**src/rtl/store_merge_queue.sv**
```systemverilog
// store_merge_queue
//   M-stage store queue. Places byte/half/word stores on their memory byte lanes and
//   buffers them in a DEPTH-entry FIFO. A store to the same word as the newest entry is
//   folded into that entry. Entries drain to data memory over a valid/ready port.
//   ld_hit flags a load whose word is still queued.
// Ports
//   clk, reset                 clock; synchronous active-low reset
//   st_valid/st_ready          store handshake; st_addr/st_size/st_data describe the store
//   misalign_err               one-cycle pulse after an illegal store was accepted
//   mem_valid/mem_ready        drain handshake; mem_addr/mem_byteen/mem_wdata = head entry
//   ld_addr/ld_hit             load address in M stage / word is present in the queue
//   count                      number of occupied entries
module store_merge_queue #(
    parameter int DATA_W   = 32,
    parameter int ADDR_W   = 32,
    parameter int DEPTH    = 4,
    parameter int MERGE_EN = 1
) (
    input  logic                       clk,
    input  logic                       reset,
    input  logic                       st_valid,
    output logic                       st_ready,
    input  logic [ADDR_W-1:0]          st_addr,
    input  logic [1:0]                 st_size,
    input  logic [DATA_W-1:0]          st_data,
    output logic                       misalign_err,
    output logic                       mem_valid,
    input  logic                       mem_ready,
    output logic [ADDR_W-1:0]          mem_addr,
    output logic [DATA_W/8-1:0]        mem_byteen,
    output logic [DATA_W-1:0]          mem_wdata,
    input  logic [ADDR_W-1:0]          ld_addr,
    output logic                       ld_hit,
    output logic [$clog2(DEPTH):0]     count
);
    localparam int LANES = DATA_W / 8;
    localparam int LB    = $clog2(LANES);
    localparam int PW    = $clog2(DEPTH);
    localparam int WW    = ADDR_W - LB;
    localparam logic [PW:0] FULL = (PW+1)'(DEPTH);
    localparam logic [PW:0] TWO  = (PW+1)'(2);

    logic [WW-1:0]     word_q [DEPTH];
    logic [LANES-1:0]  be_q   [DEPTH];
    logic [DATA_W-1:0] data_q [DEPTH];

    logic [PW-1:0] head_q, head_d, tail_q, tail_d, tail_last;
    logic [PW:0]   count_q, count_d;
    logic          mis_q, mis_d;

    logic [LB-1:0]     lane;
    int                nb;
    logic              legal;
    logic [LANES-1:0]  al_be;
    logic [DATA_W-1:0] al_data;
    logic [DATA_W-1:0] merge_data;
    logic              merge_ok, accept, do_push, do_merge, do_pop;
    logic [PW-1:0]     offs;

    // Lane alignment: byte k of the store lands on lane (lane + k).
    always_comb begin
        lane    = st_addr[LB-1:0];
        nb      = 1 << st_size;
        legal   = (nb <= LANES) && ((int'(lane) & (nb - 1)) == 0);
        al_be   = '0;
        al_data = '0;
        for (int i = 0; i < LANES; i++) begin
            if (legal && i >= int'(lane) && i < int'(lane) + nb) begin
                al_be[i]          = 1'b1;
                al_data[8*i +: 8] = st_data[8*(i - int'(lane)) +: 8];
            end
        end
    end

    // tail_q points at the next free slot; the newest entry sits one behind it.
    assign tail_last = tail_q - 1'b1;

    // Merging needs at least two entries so the head never changes under mem_valid.
    assign merge_ok = (MERGE_EN != 0) && (count_q >= TWO) && legal
                      && (st_addr[ADDR_W-1:LB] == word_q[tail_last]);
    assign st_ready = (count_q != FULL) || merge_ok;
    assign accept   = st_valid && st_ready;
    assign do_merge = accept && merge_ok;
    assign do_push  = accept && legal && !merge_ok;
    assign do_pop   = mem_valid && mem_ready;

    always_comb begin
        merge_data = data_q[tail_last];
        for (int i = 0; i < LANES; i++) begin
            if (al_be[i]) merge_data[8*i +: 8] = al_data[8*i +: 8];
        end
    end

    always_comb begin
        head_d  = head_q;
        tail_d  = tail_q;
        count_d = count_q;
        mis_d   = accept && !legal;
        if (do_push) tail_d = tail_q + 1'b1;
        if (do_pop)  head_d = head_q + 1'b1;
        if (do_push && !do_pop)      count_d = count_q + 1'b1;
        else if (!do_push && do_pop) count_d = count_q - 1'b1;
    end

    always_ff @(posedge clk) begin
        if (!reset) begin
            head_q  <= '0;
            tail_q  <= '0;
            count_q <= '0;
            mis_q   <= 1'b0;
        end else begin
            head_q  <= head_d;
            tail_q  <= tail_d;
            count_q <= count_d;
            mis_q   <= mis_d;
        end
    end

    // Entry storage needs no reset: occupancy alone decides which slots are live.
    always_ff @(posedge clk) begin
        if (reset && do_push) begin
            word_q[tail_q] <= st_addr[ADDR_W-1:LB];
            be_q[tail_q]   <= al_be;
            data_q[tail_q] <= al_data;
        end
        if (reset && do_merge) begin
            be_q[tail_last]   <= be_q[tail_last] | al_be;
            data_q[tail_last] <= merge_data;
        end
    end

    always_comb begin
        ld_hit = 1'b0;
        offs   = '0;
        for (int i = 0; i < DEPTH; i++) begin
            offs = PW'(i) - head_q;
            if (({1'b0, offs} < count_q) && (word_q[i] == ld_addr[ADDR_W-1:LB]))
                ld_hit = 1'b1;
        end
    end

    assign mem_valid    = (count_q != '0);
    assign mem_addr     = mem_valid ? {word_q[head_q], {LB{1'b0}}} : '0;
    assign mem_byteen   = mem_valid ? be_q[head_q] : '0;
    assign mem_wdata    = mem_valid ? data_q[head_q] : '0;
    assign misalign_err = mis_q;
    assign count        = count_q;
endmodule

```
**config.mk**
```make
export PLATFORM = ihp-sg13g2
export DESIGN_NAME = store_merge_queue
export DESIGN_NICKNAME = d
export VERILOG_FILES = /design/src/rtl/store_merge_queue.sv
export SDC_FILE = /design/constraint.sdc
export NUM_CORES = 1
export LEC_CHECK = 0
export ABC_AREA = 1
export BUFFER_PORTS_ARGS = -buffer_cell sg13g2_buf_2
export CORE_MARGIN = 30
export CORE_UTILIZATION = 55
export CTS_CLUSTER_SIZE = 4
export DETAILED_ROUTE_END_ITERATION = 6
export PLACE_DENSITY_LB_ADDON = 0.2
export SLEW_MARGIN = 0
export SYNTH_ARGS = -nofsm -noshare
export SYNTH_HDL_FRONTEND = slang
export SYNTH_SLANG_ARGS = --single-unit
```
**constraint.sdc**
```tcl
create_clock -name clk -period 5.2 [get_ports clk]
set_clock_uncertainty 0.15 [all_clocks]
set_input_delay 1.04 -clock clk [delete_from_list [all_inputs] [get_ports clk]]
set_output_delay 1.04 -clock clk [all_outputs]
set_load 0.02 [all_outputs]
```
==> impl_metrics.csv, run 1 <==
group,metric,value,unit
critical_path,criticalPathCategory,"flip-flop to flip-flop",
global_routing,antenna_found_initial,0,
sta,timing.fmax,0.2369,GHz
sta,drv_fanout,1,
synthesis,yosys.area_share.simple,0.3020,
synthesis,ys_seq_elements,274,
route,ant_nets,0,
place,place_congestion,0.6927,
synthesis,synthDistinctLibCells,37,
place,io_buffers,172,
clock_tree,clockBufferDepth,3,
flow_run,maxCapViolations,0,
pwr,p_comb_frac,0.240,
layout,synthToLayoutAreaGrowth,18.90,%
route,routedWlPerCell,31.40,um
die,fp.dieArea,95180,um2
route,via_per_inst,6.456,
route,wl_metal3,38430,um
critical_path,cp_max_fo,8,
route,metal4_length,11780,um
synthesis,synth_comb_area_leader,"simple AND/OR/NAND/NOR gates",
critical_path,reg2reg_slack,0.98,ns
global_routing,gr-total-overflow,0,
die,fp.dieH,308.5,um
layout,n_fill_cell,3117,
global_routing,grt.metal4_usage,0.02308,
synthesis,yosysSeqAreaShare,0.3952,
pwr,swShare,0.2965,
die,core,60970,um2
layout,diodes,0,
critical_path,worstSetupStartpointType,"flip-flop",
layout,nNetsFinal,3126,
sta,maxSlewViolCount,0,
outcome,outcome,"finished with violations",
layout,final_util,0.6624,
synthesis,synthMuxAreaShare,0,
route,drc,0,
clock_tree,cts_sinks,274,
die,taps,0,
clock_tree,clock-root-buffer,"buf_8",
synthesis,synth_compound_area_frac,0.1592,
sta,slew_headroom,0.7384,
sta,setup_viol,0,
global_routing,globalRoutemetal2Util,0.3144,
synthesis,synth_area,33970,um2
die,io_pins,177,
sta,setup_tns,0,ns
pwr,power.density,248.8,nW/um2
critical_path,critPathCaptureType,"flip-flop",
route,wl_metal2,44200,um
clock_tree,clk_pin_slew,0.02,ns
global_routing,grt_pass1_wl,138500,um
clock_tree,cts_tree,"done",
die,start_util,0.5571,
critical_path,crit_required,5.33,ns
clock_tree,post-cts-setup-buffers,0,
global_routing,grt_max_degree,17,
global_routing,grt_pass1_vias,18560,
sta,hold_viol,0,
die,die_w,308.5,um
place,hpwl,75740,um
pwr,clkPwrFrac,0.361,
sta,finalCriticalPeriod,4.220,ns
synthesis,avgSynthCellArea,13.22,um2
pwr,max-vdd-ir-drop,4572,uV
clock_tree,clk_latency,0.40,ns
route,num_vias,19590,
die,rows,65,
synthesis,synth_xor_area_frac,0.01838,
worst_hold_path,min_path_type,"flip-flop to flip-flop",
clock_tree,numCtsBuffers,86,
pwr,seqPwrFrac,0.399,
synthesis,ys.flop_type,"dfrbpq_1",
global_routing,track_usage,0.1280,
critical_path,cp.arrival,4.35,ns
global_routing,use_metal3,0.1886,
route,drt-total-wl,95260,um
synthesis,syn-instance-count,2570,
global_routing,busiest_layer,"Metal2",
synthesis,synth_warnings,1,
clock_tree,cts_hold_buf,0,
sta,min_period_over_period,0.8116,
layout,drive_gt1_frac,0.1664,
clock_tree,ctsResizeCount,0,
sta,tightest_slew,0.6559,ns
route,first_pass_iters,5,
pwr,internal_power,7069,uW
pwr,leakagePower,1.537,uW
layout,most-common-layout-cells,"nand2_1 (432), dfrbpq_1 (274), tiehi (274), o21ai_1 (262), nand3_1 (235)",
pwr,p_switching,2980,uW
clock_tree,htree_levels,4,
outcome,violations,"fanout limit",
layout,layout_commonest_cell,"nand2_1",
sta,rsz0062_at_grt,"false",
route,first_iter_violations,1754,
-- path summary, 6_finish.rpt --
path / start / end / cells past startpoint
hold reg to reg: data_q[1][14] / data_q[1][14] / 2
setup / recovery: tail_q[1] / data_q[2][17] / 21
hold / removal: data_q[1][14] / data_q[1][14] / 2
setup reg to reg: tail_q[1] / data_q[2][17] / 21
-- logic make-up after synthesis --
logic type / count (synthesis)
simple gates: 1182
compound gates: 564
buf+inv: 505
xor+xnor: 43
flops: 274
other cells: 2
-- Yosys cell counts (3+ instances only) --
| cell | count | area share |
|---|---|---|
| dfrbpq_1 | 274 | 0.40 |
| or4_1 | 3 | 0.0013 |
| buf_2 | 42 | 0.011 |
| nand2_2 | 172 | 0.055 |
| nand2_1 | 432 | 0.092 |
| a22oi_1 | 73 | 0.023 |
| nor2_1 | 132 | 0.028 |
| nor2b_1 | 11 | 0.0029 |
| buf_16 | 4 | 0.0053 |
| xor2_1 | 17 | 0.0073 |
| a221oi_1 | 26 | 0.011 |
| and2_1 | 9 | 0.0024 |
| nand3_1 | 235 | 0.063 |
| buf_1 | 160 | 0.034 |
| nor4_1 | 5 | 0.0016 |
| nor2_2 | 43 | 0.014 |
| nand4_1 | 20 | 0.0064 |
| nand2b_1 | 82 | 0.022 |
| buf_8 | 25 | 0.017 |
| o21ai_1 | 262 | 0.070 |
| nand3b_1 | 6 | 0.0022 |
| nor3_2 | 9 | 0.0043 |
| a21o_1 | 5 | 0.0019 |
| buf_4 | 41 | 0.018 |
| nor3_1 | 16 | 0.0043 |
| inv_1 | 227 | 0.036 |
| nor2b_2 | 4 | 0.0015 |
| xnor2_1 | 26 | 0.011 |
| a21oi_1 | 198 | 0.053 |
-- registers in the layout, indices dropped and copies added, names as in the netlist, named ones only --
signal        cells
data_q          128
word_q          120
be_q             16
count             3
head_q            2
tail_q            2
misalign_err      1
-- final cells by class --
class / count / area [um2] / area share
multi-input combinational: 1789 / 16290 / 0.4033
inverter: 233 / 1332 / 0.03297
clock inverter: 1 / 7.258 / 0.0001797
clock buffer: 97 / 4378 / 0.1084
sequential: 274 / 13420 / 0.3323
tie: 276 / 2003 / 0.04960
timing repair buffer: 364 / 2956 / 0.07318
-- layer usage --
layer | up-vias | part of all wire
Metal1 | 9226 | -
Metal2 | 8879 | 0.46
Metal3 | 1367 | 0.40
Metal4 | 114 | 0.12
Metal5 | - | 0.0088
-- critical path, stage by stage, from the launching register on --
cell	delay [ns]
dfrbpq_1	0.33
buf_1	0.29
nand2_2	0.27
buf_1	0.25
inv_8	0.05
buf_1	0.26
nand2_2	0.09
nand2_2	0.06
nor3_2	0.05
nor2_1	0.06
nand2_1	0.07
nor2_1	0.07
nand2_1	0.06
nor2_1	0.14
nand3b_1	0.39
xnor2_1	0.17
nor2b_2	0.25
buf_1	0.16
buf_1	0.18
nand3_1	0.51
nand2_1	0.15
nand2_2	0.06
-- stage by stage --
stage	total power [uW]	instance area [um2]	hold WS [ns]	instances	worst slack, ns
2_1_floorplan	5457	35960	0.1156	2844	2.102
3_3_place_gp	6299	36000	0.1242	2936	1.233
3_5_place_dp	6366	36000	0.1264	2936	1.196
4_1_cts	10010	40390	0.1328	3034	1.160
5_1_grt	10410	40390	0.1441	3034	0.8239
6_report	10050	40390	0.1332	3034	0.9797
-- power by group through the flow --
stage	Combinational (uW)	Clock (uW)	Sequential, uW
2_1_floorplan	1720	0	3740
3_3_place_gp	2310	0	3990
3_5_place_dp	2360	0	4010
4_1_cts	2390	3630	3990
5_1_grt	2640	3730	4040
6_report	2410	3630	4010
Note: power is estimated with default switching activity, not from simulation.
==> run 2: changes to the inputs <==
clock period = 3.7 ns   (was 5.2 ns; I/O delays follow)
==> impl_metrics.csv, run 2 (same netlist as run 1, synthesis figures left out) <==
group,metric,value,unit
die,die_w,308.5,um
pwr,seqPwrFrac,0.399,
pwr,clkPwrFrac,0.360,
critical_path,criticalPathCategory,"flip-flop to flip-flop",
route,metal4_length,11720,um
worst_hold_path,min_path_type,"flip-flop to flip-flop",
clock_tree,cts_tree,"done",
critical_path,crit_required,3.82,ns
global_routing,track_usage,0.1283,
global_routing,grt.metal4_usage,0.02195,
global_routing,grt_pass1_vias,18620,
layout,synthToLayoutAreaGrowth,20.06,%
layout,largest_register_ffs,128,
pwr,finalPower,14130,uW
place,io_buffers,172,
die,io_pins,177,
global_routing,gr-total-overflow,0,
sta,maxSlewViolCount,0,
die,fp.dieArea,95180,um2
global_routing,grt_pass1_wl,138700,um
route,drt-total-wl,95220,um
critical_path,worstSetupStartpointType,"flip-flop",
critical_path,crit_buf_inv,6,
outcome,violations,"fanout limit",
route,first_pass_iters,7,
layout,most-common-layout-cells,"nand2_1 (432), dfrbpq_1 (274), tiehi (274), o21ai_1 (262), nand3_1 (235)",
global_routing,globalRoutemetal2Util,0.3144,
flow_run,maxCapViolations,0,
clock_tree,clk_pin_slew,0.02,ns
die,fp.dieH,308.5,um
sta,rsz0062_at_grt,"false",
route,ant_nets,0,
sta,setup_tns,0,ns
die,core,60970,um2
sta,finalCriticalPeriod,3.458,ns
sta,slew_headroom,0.8471,
pwr,p_comb_frac,0.241,
place,place_congestion,0.6851,
clock_tree,ctsResizeCount,0,
layout,diodes,0,
critical_path,critPathCaptureType,"flip-flop",
sta,min_period_over_period,0.9345,
layout,reg_top3,"data_q (128), word_q (120), be_q (16)",
global_routing,antenna_found_initial,0,
clock_tree,clock-root-buffer,"buf_8",
outcome,outcome,"finished with violations",
clock_tree,cts_sinks,274,
critical_path,cp_top_family,"simple AND/OR/NAND/NOR gates",
layout,layout_commonest_cell,"nand2_1",
layout,nNetsFinal,3170,
clock_tree,cts_hold_buf,0,
die,taps,0,
critical_path,worstPathCellList,"buf_1, nand2_2, inv_8, buf_1, nand2_2, nand2_2, nor2_2, nor2_2, nor2_1, nand2_1, nor2_1, nand2_2, nor2_2, nand2_2, nand4_1, buf_1, nor2b_2, nor2b_2, nor2b_2, buf_1, nand3_1, buf_1, nand2_1, nand2_1",
critical_path,cp.arrival,3.58,ns
pwr,power.density,346.5,nW/um2
critical_path,slowest_stage,"dfrbpq_1",
route,routedWlPerCell,30.93,um
route,via_per_inst,6.380,
pwr,p_switching,4177,uW
sta,timing.fmax,0.2892,GHz
clock_tree,numCtsBuffers,86,
route,first_iter_violations,1751,
sta,drv_fanout,1,
clock_tree,post-cts-setup-buffers,0,
sta,hold_viol,0,
place,hpwl,76700,um
pwr,leakagePower,1.511,uW
clock_tree,clockBufferDepth,3,
clock_tree,htree_levels,4,
route,drc,0,
pwr,max-vdd-ir-drop,6491,uV
sta,setup_viol,0,
layout,largest-register,"data_q",
route,wl_metal3,38480,um
global_routing,grt_max_degree,17,
die,rows,65,
route,num_vias,19640,
critical_path,critPathMaxStageDelay,0.39,ns
route,wl_metal2,44110,um
pwr,internal_power,9950,uW
sta,tightest_slew,0.3833,ns
global_routing,busiest_layer,"Metal2",
die,start_util,0.5571,
global_routing,use_metal3,0.1903,
layout,drive_gt1_frac,0.1709,
clock_tree,clk_latency,0.40,ns
pwr,swShare,0.2957,
critical_path,cp_max_fo,8,
==> run 2: final cells by class <==
cell class	instances	area [um2]
Clock inverter	1	7.258
Clock buffer	97	4378
Fill cell	3173	20190
Tie cell	276	2003
Sequential cell	274	13420
Timing Repair Buffer	408	3348
Multi-Input combinational cell	1789	16290
Inverter	233	1332
==> run 2: layer usage <==
layer	share of wire	vias to the layer above
Metal5	0.0095	-
Metal4	0.12	105
Metal3	0.40	1324
Metal2	0.46	8892
Metal1	-	9317
==> run 2: worst register-to-register path, stage by stage, from the launching register on <==
cell and delay [ns]:
dfrbpq_1 0.39, buf_1 0.23, nand2_2 0.32, inv_8 0.05
buf_1 0.29, nand2_2 0.11, nand2_2 0.06, nor2_2 0.04
nor2_2 0.06, nor2_1 0.05, nand2_1 0.05, nor2_1 0.04
nand2_2 0.04, nor2_2 0.05, nand2_2 0.05, nand4_1 0.09
buf_1 0.17, nor2b_2 0.16, nor2b_2 0.07, nor2b_2 0.19
buf_1 0.22, nand3_1 0.10, buf_1 0.25, nand2_1 0.07
nand2_1 0.06
==> run 2: stage by stage <==
| step | hold slack, ns | setup WS (ns) | std cells | utilization | area [um2] |
|---|---|---|---|---|---|
| 2_1_floorplan | 0.1156 | 1.202 | 2844 | - | 35960 |
| 3_3_place_gp | 0.1234 | 0.3593 | 2979 | 0.5968 | 36390 |
| 3_5_place_dp | 0.1278 | 0.2975 | 2980 | 0.5969 | 36390 |
| 4_1_cts | 0.1339 | 0.2534 | 3078 | 0.6688 | 40780 |
| 5_1_grt | 0.1452 | 0.01339 | 3078 | 0.6688 | 40780 |
| 6_report | 0.1322 | 0.2422 | 3078 | 0.6688 | 40780 |
==> run 2: worst paths after layout <==
path | start | end | slack (ns) | cells past startpoint
max reg2reg | tail_q[1] | data_q[3][22] | 0.24 | 24
max | tail_q[1] | data_q[3][22] | 0.24 | 24
min reg2reg | data_q[0][21] | data_q[0][21] | 0.13 | 2
min | data_q[0][21] | data_q[0][21] | 0.13 | 2
==> run 2: power by group through the flow <==
stage          Clock [uW]  Sequential, uW  Combinational [uW]
3_3_place_gp            0            5620                3260
2_1_floorplan           0            5260                2410
5_1_grt              5230            5690                3730
4_1_cts              5090            5620                3370
3_5_place_dp            0            5640                3330
6_report             5090            5640                3410
==> run 3: changes to the inputs <==
clock period = 4.3 ns   (was 3.7 ns; I/O delays follow)
==> impl_metrics.csv, run 3 (same netlist as run 1, synthesis figures left out) <==
group,metric,value,unit
outcome,outcome,"finished with violations",
outcome,violations,"fanout limit",
route,num_vias,19490,
layout,final_util,0.6648,
sta,timing.fmax,0.2628,GHz
sta,drv_fanout,1,
global_routing,grt_max_degree,17,
pwr,max-vdd-ir-drop,7377,uV
layout,layout_commonest_cell,"nand2_1",
place,io_buffers,172,
critical_path,reg2reg_slack,0.49,ns
place,place_congestion,0.6652,
layout,most-common-layout-cells,"nand2_1 (432), dfrbpq_1 (274), tiehi (274), o21ai_1 (262), nand3_1 (235)",
die,core,60970,um2
route,drt-total-wl,94960,um
global_routing,grt_pass1_wl,138500,um
clock_tree,clk_pin_slew,0.02,ns
worst_hold_path,min_to,"data_q[1][21]",
layout,largest_register_ffs,128,
clock_tree,cts_tree,"done",
critical_path,reg2regPathDepth,19,
layout,synthToLayoutAreaGrowth,19.34,%
clock_tree,cts_hold_buf,0,
sta,setup_tns,0,ns
pwr,p_comb_frac,0.241,
die,io_pins,177,
die,fp.dieArea,95180,um2
worst_hold_path,min_path_type,"flip-flop to flip-flop",
sta,min_period_over_period,0.8849,
layout,drive_gt1_frac,0.1664,
global_routing,gr-total-overflow,0,
sta,finalCriticalPeriod,3.805,ns
pwr,power.density,299.6,nW/um2
clock_tree,htree_levels,4,
layout,nNetsFinal,3145,
flow_run,maxCapViolations,0,
global_routing,track_usage,0.1279,
place,placed_cell_area,36150,um2
layout,largest-register,"data_q",
place,hpwl,75870,um
layout,diodes,0,
route,ant_nets,0,
sta,tightest_slew,0.5744,ns
sta,slew_headroom,0.7709,
clock_tree,numCtsBuffers,86,
die,fp.dieH,308.5,um
critical_path,cp_max_fo,8,
clock_tree,cts_sinks,274,
pwr,leakagePower,1.535,uW
worst_hold_path,hp-start,"data_q[1][21]",
route,drc,0,
critical_path,worstSetupStartpointType,"flip-flop",
global_routing,antenna_found_initial,0,
die,start_util,0.5571,
critical_path,reg2reg_to,"data_q[2][30]",
die,taps,0,
critical_path,crit_required,4.44,ns
die,die_w,308.5,um
clock_tree,clockBufferDepth,3,
pwr,clkPwrFrac,0.360,
clock_tree,clock-root-buffer,"buf_8",
die,rows,65,
sta,whs,0.1318,ns
layout,fin_area,40540,um2
critical_path,cp.arrival,3.94,ns
worst_hold_path,holdPathStages,2,
clock_tree,clk_latency,0.41,ns
sta,hold_viol,0,
critical_path,critPathCaptureType,"flip-flop",
sta,rsz0062_at_grt,"false",
global_routing,grt_pass1_vias,18470,
clock_tree,post-cts-setup-buffers,0,
route,routedWlPerCell,31.10,um
sta,setup_viol,0,
pwr,p_switching,3590,uW
pwr,swShare,0.2956,
route,via_per_inst,6.384,
clock_tree,ctsResizeCount,0,
sta,maxSlewViolCount,0,
critical_path,r2r-start,"tail_q[1]",
layout,reg_top3,"data_q (128), word_q (120), be_q (16)",
critical_path,criticalPathCategory,"flip-flop to flip-flop",
route,first_iter_violations,1729,
pwr,seqPwrFrac,0.399,
pwr,internal_power,8555,uW
route,first_pass_iters,5,
-- run 3: cell count changes in the layout (fill, tap and decap cells not counted), sizes merged --
cell / previous run / this run
buf: 505 / 480
-- run 3: through the flow --
stage	power, uW	setup slack [ns]	std cells
after global routing	12600	0.1757	3053
after detailed placement	7711	0.5603	2955
final	12150	0.4950	3053
after global placement	7636	0.6239	2955
after floorplan	6599	1.562	2844
after CTS	12110	0.5470	3053
-- run 3: worst max-delay path, cell delays in order (launching register included) --
cell      delay, ns
dfrbpq_1       0.37
buf_1          0.22
buf_1          0.20
buf_1          0.24
nand3_1        0.12
nand2_1        0.10
nor3_2         0.07
nor2_1         0.08
nand2_1        0.07
nor3_1         0.09
nand2_1        0.13
nor2_1         0.18
nand3b_1       0.38
xnor2_1        0.15
nor2b_2        0.15
buf_1          0.18
buf_1          0.19
nand3_1        0.46
nand2_1        0.11
nand2_1        0.06
-- run 3: worst max-delay path by stage --
stage	end	cells past startpoint	slack, ns	from
after floorplan	ld_hit	10	1.56	ld_addr[24]
after global placement	data_q[1][24]	18	0.62	tail_q[1]
after detailed placement	data_q[1][28]	18	0.56	tail_q[1]
after CTS	data_q[1][28]	18	0.55	tail_q[1]
after global routing	data_q[1][28]	18	0.18	tail_q[1]
final	data_q[2][30]	19	0.49	tail_q[1]
-- run 3: area by class of cell --
class,count,area (um2)
Multi-Input combinational cell,1789,16290
Clock buffer,97,4378
Clock inverter,1,7.258
Timing Repair Buffer,383,3104
Fill cell,3131,20440
Tie cell,276,2003
Inverter,233,1332
Sequential cell,274,13420
-- run 3: per-layer routing --
metal   GRT usage  wire length (um)
Metal2     0.3163             44230
Metal3     0.1887             38650
Metal4    0.01974             11280
Metal5   0.001957               794
-- run 3: power groups by stage --
stage | clock [uW] | sequential, uW | combinational, uW
after floorplan | 0 | 4520 | 2080
after global placement | 0 | 4830 | 2810
after detailed placement | 0 | 4850 | 2870
after CTS | 4380 | 4830 | 2900
after global routing | 4510 | 4880 | 3210
final | 4370 | 4840 | 2930
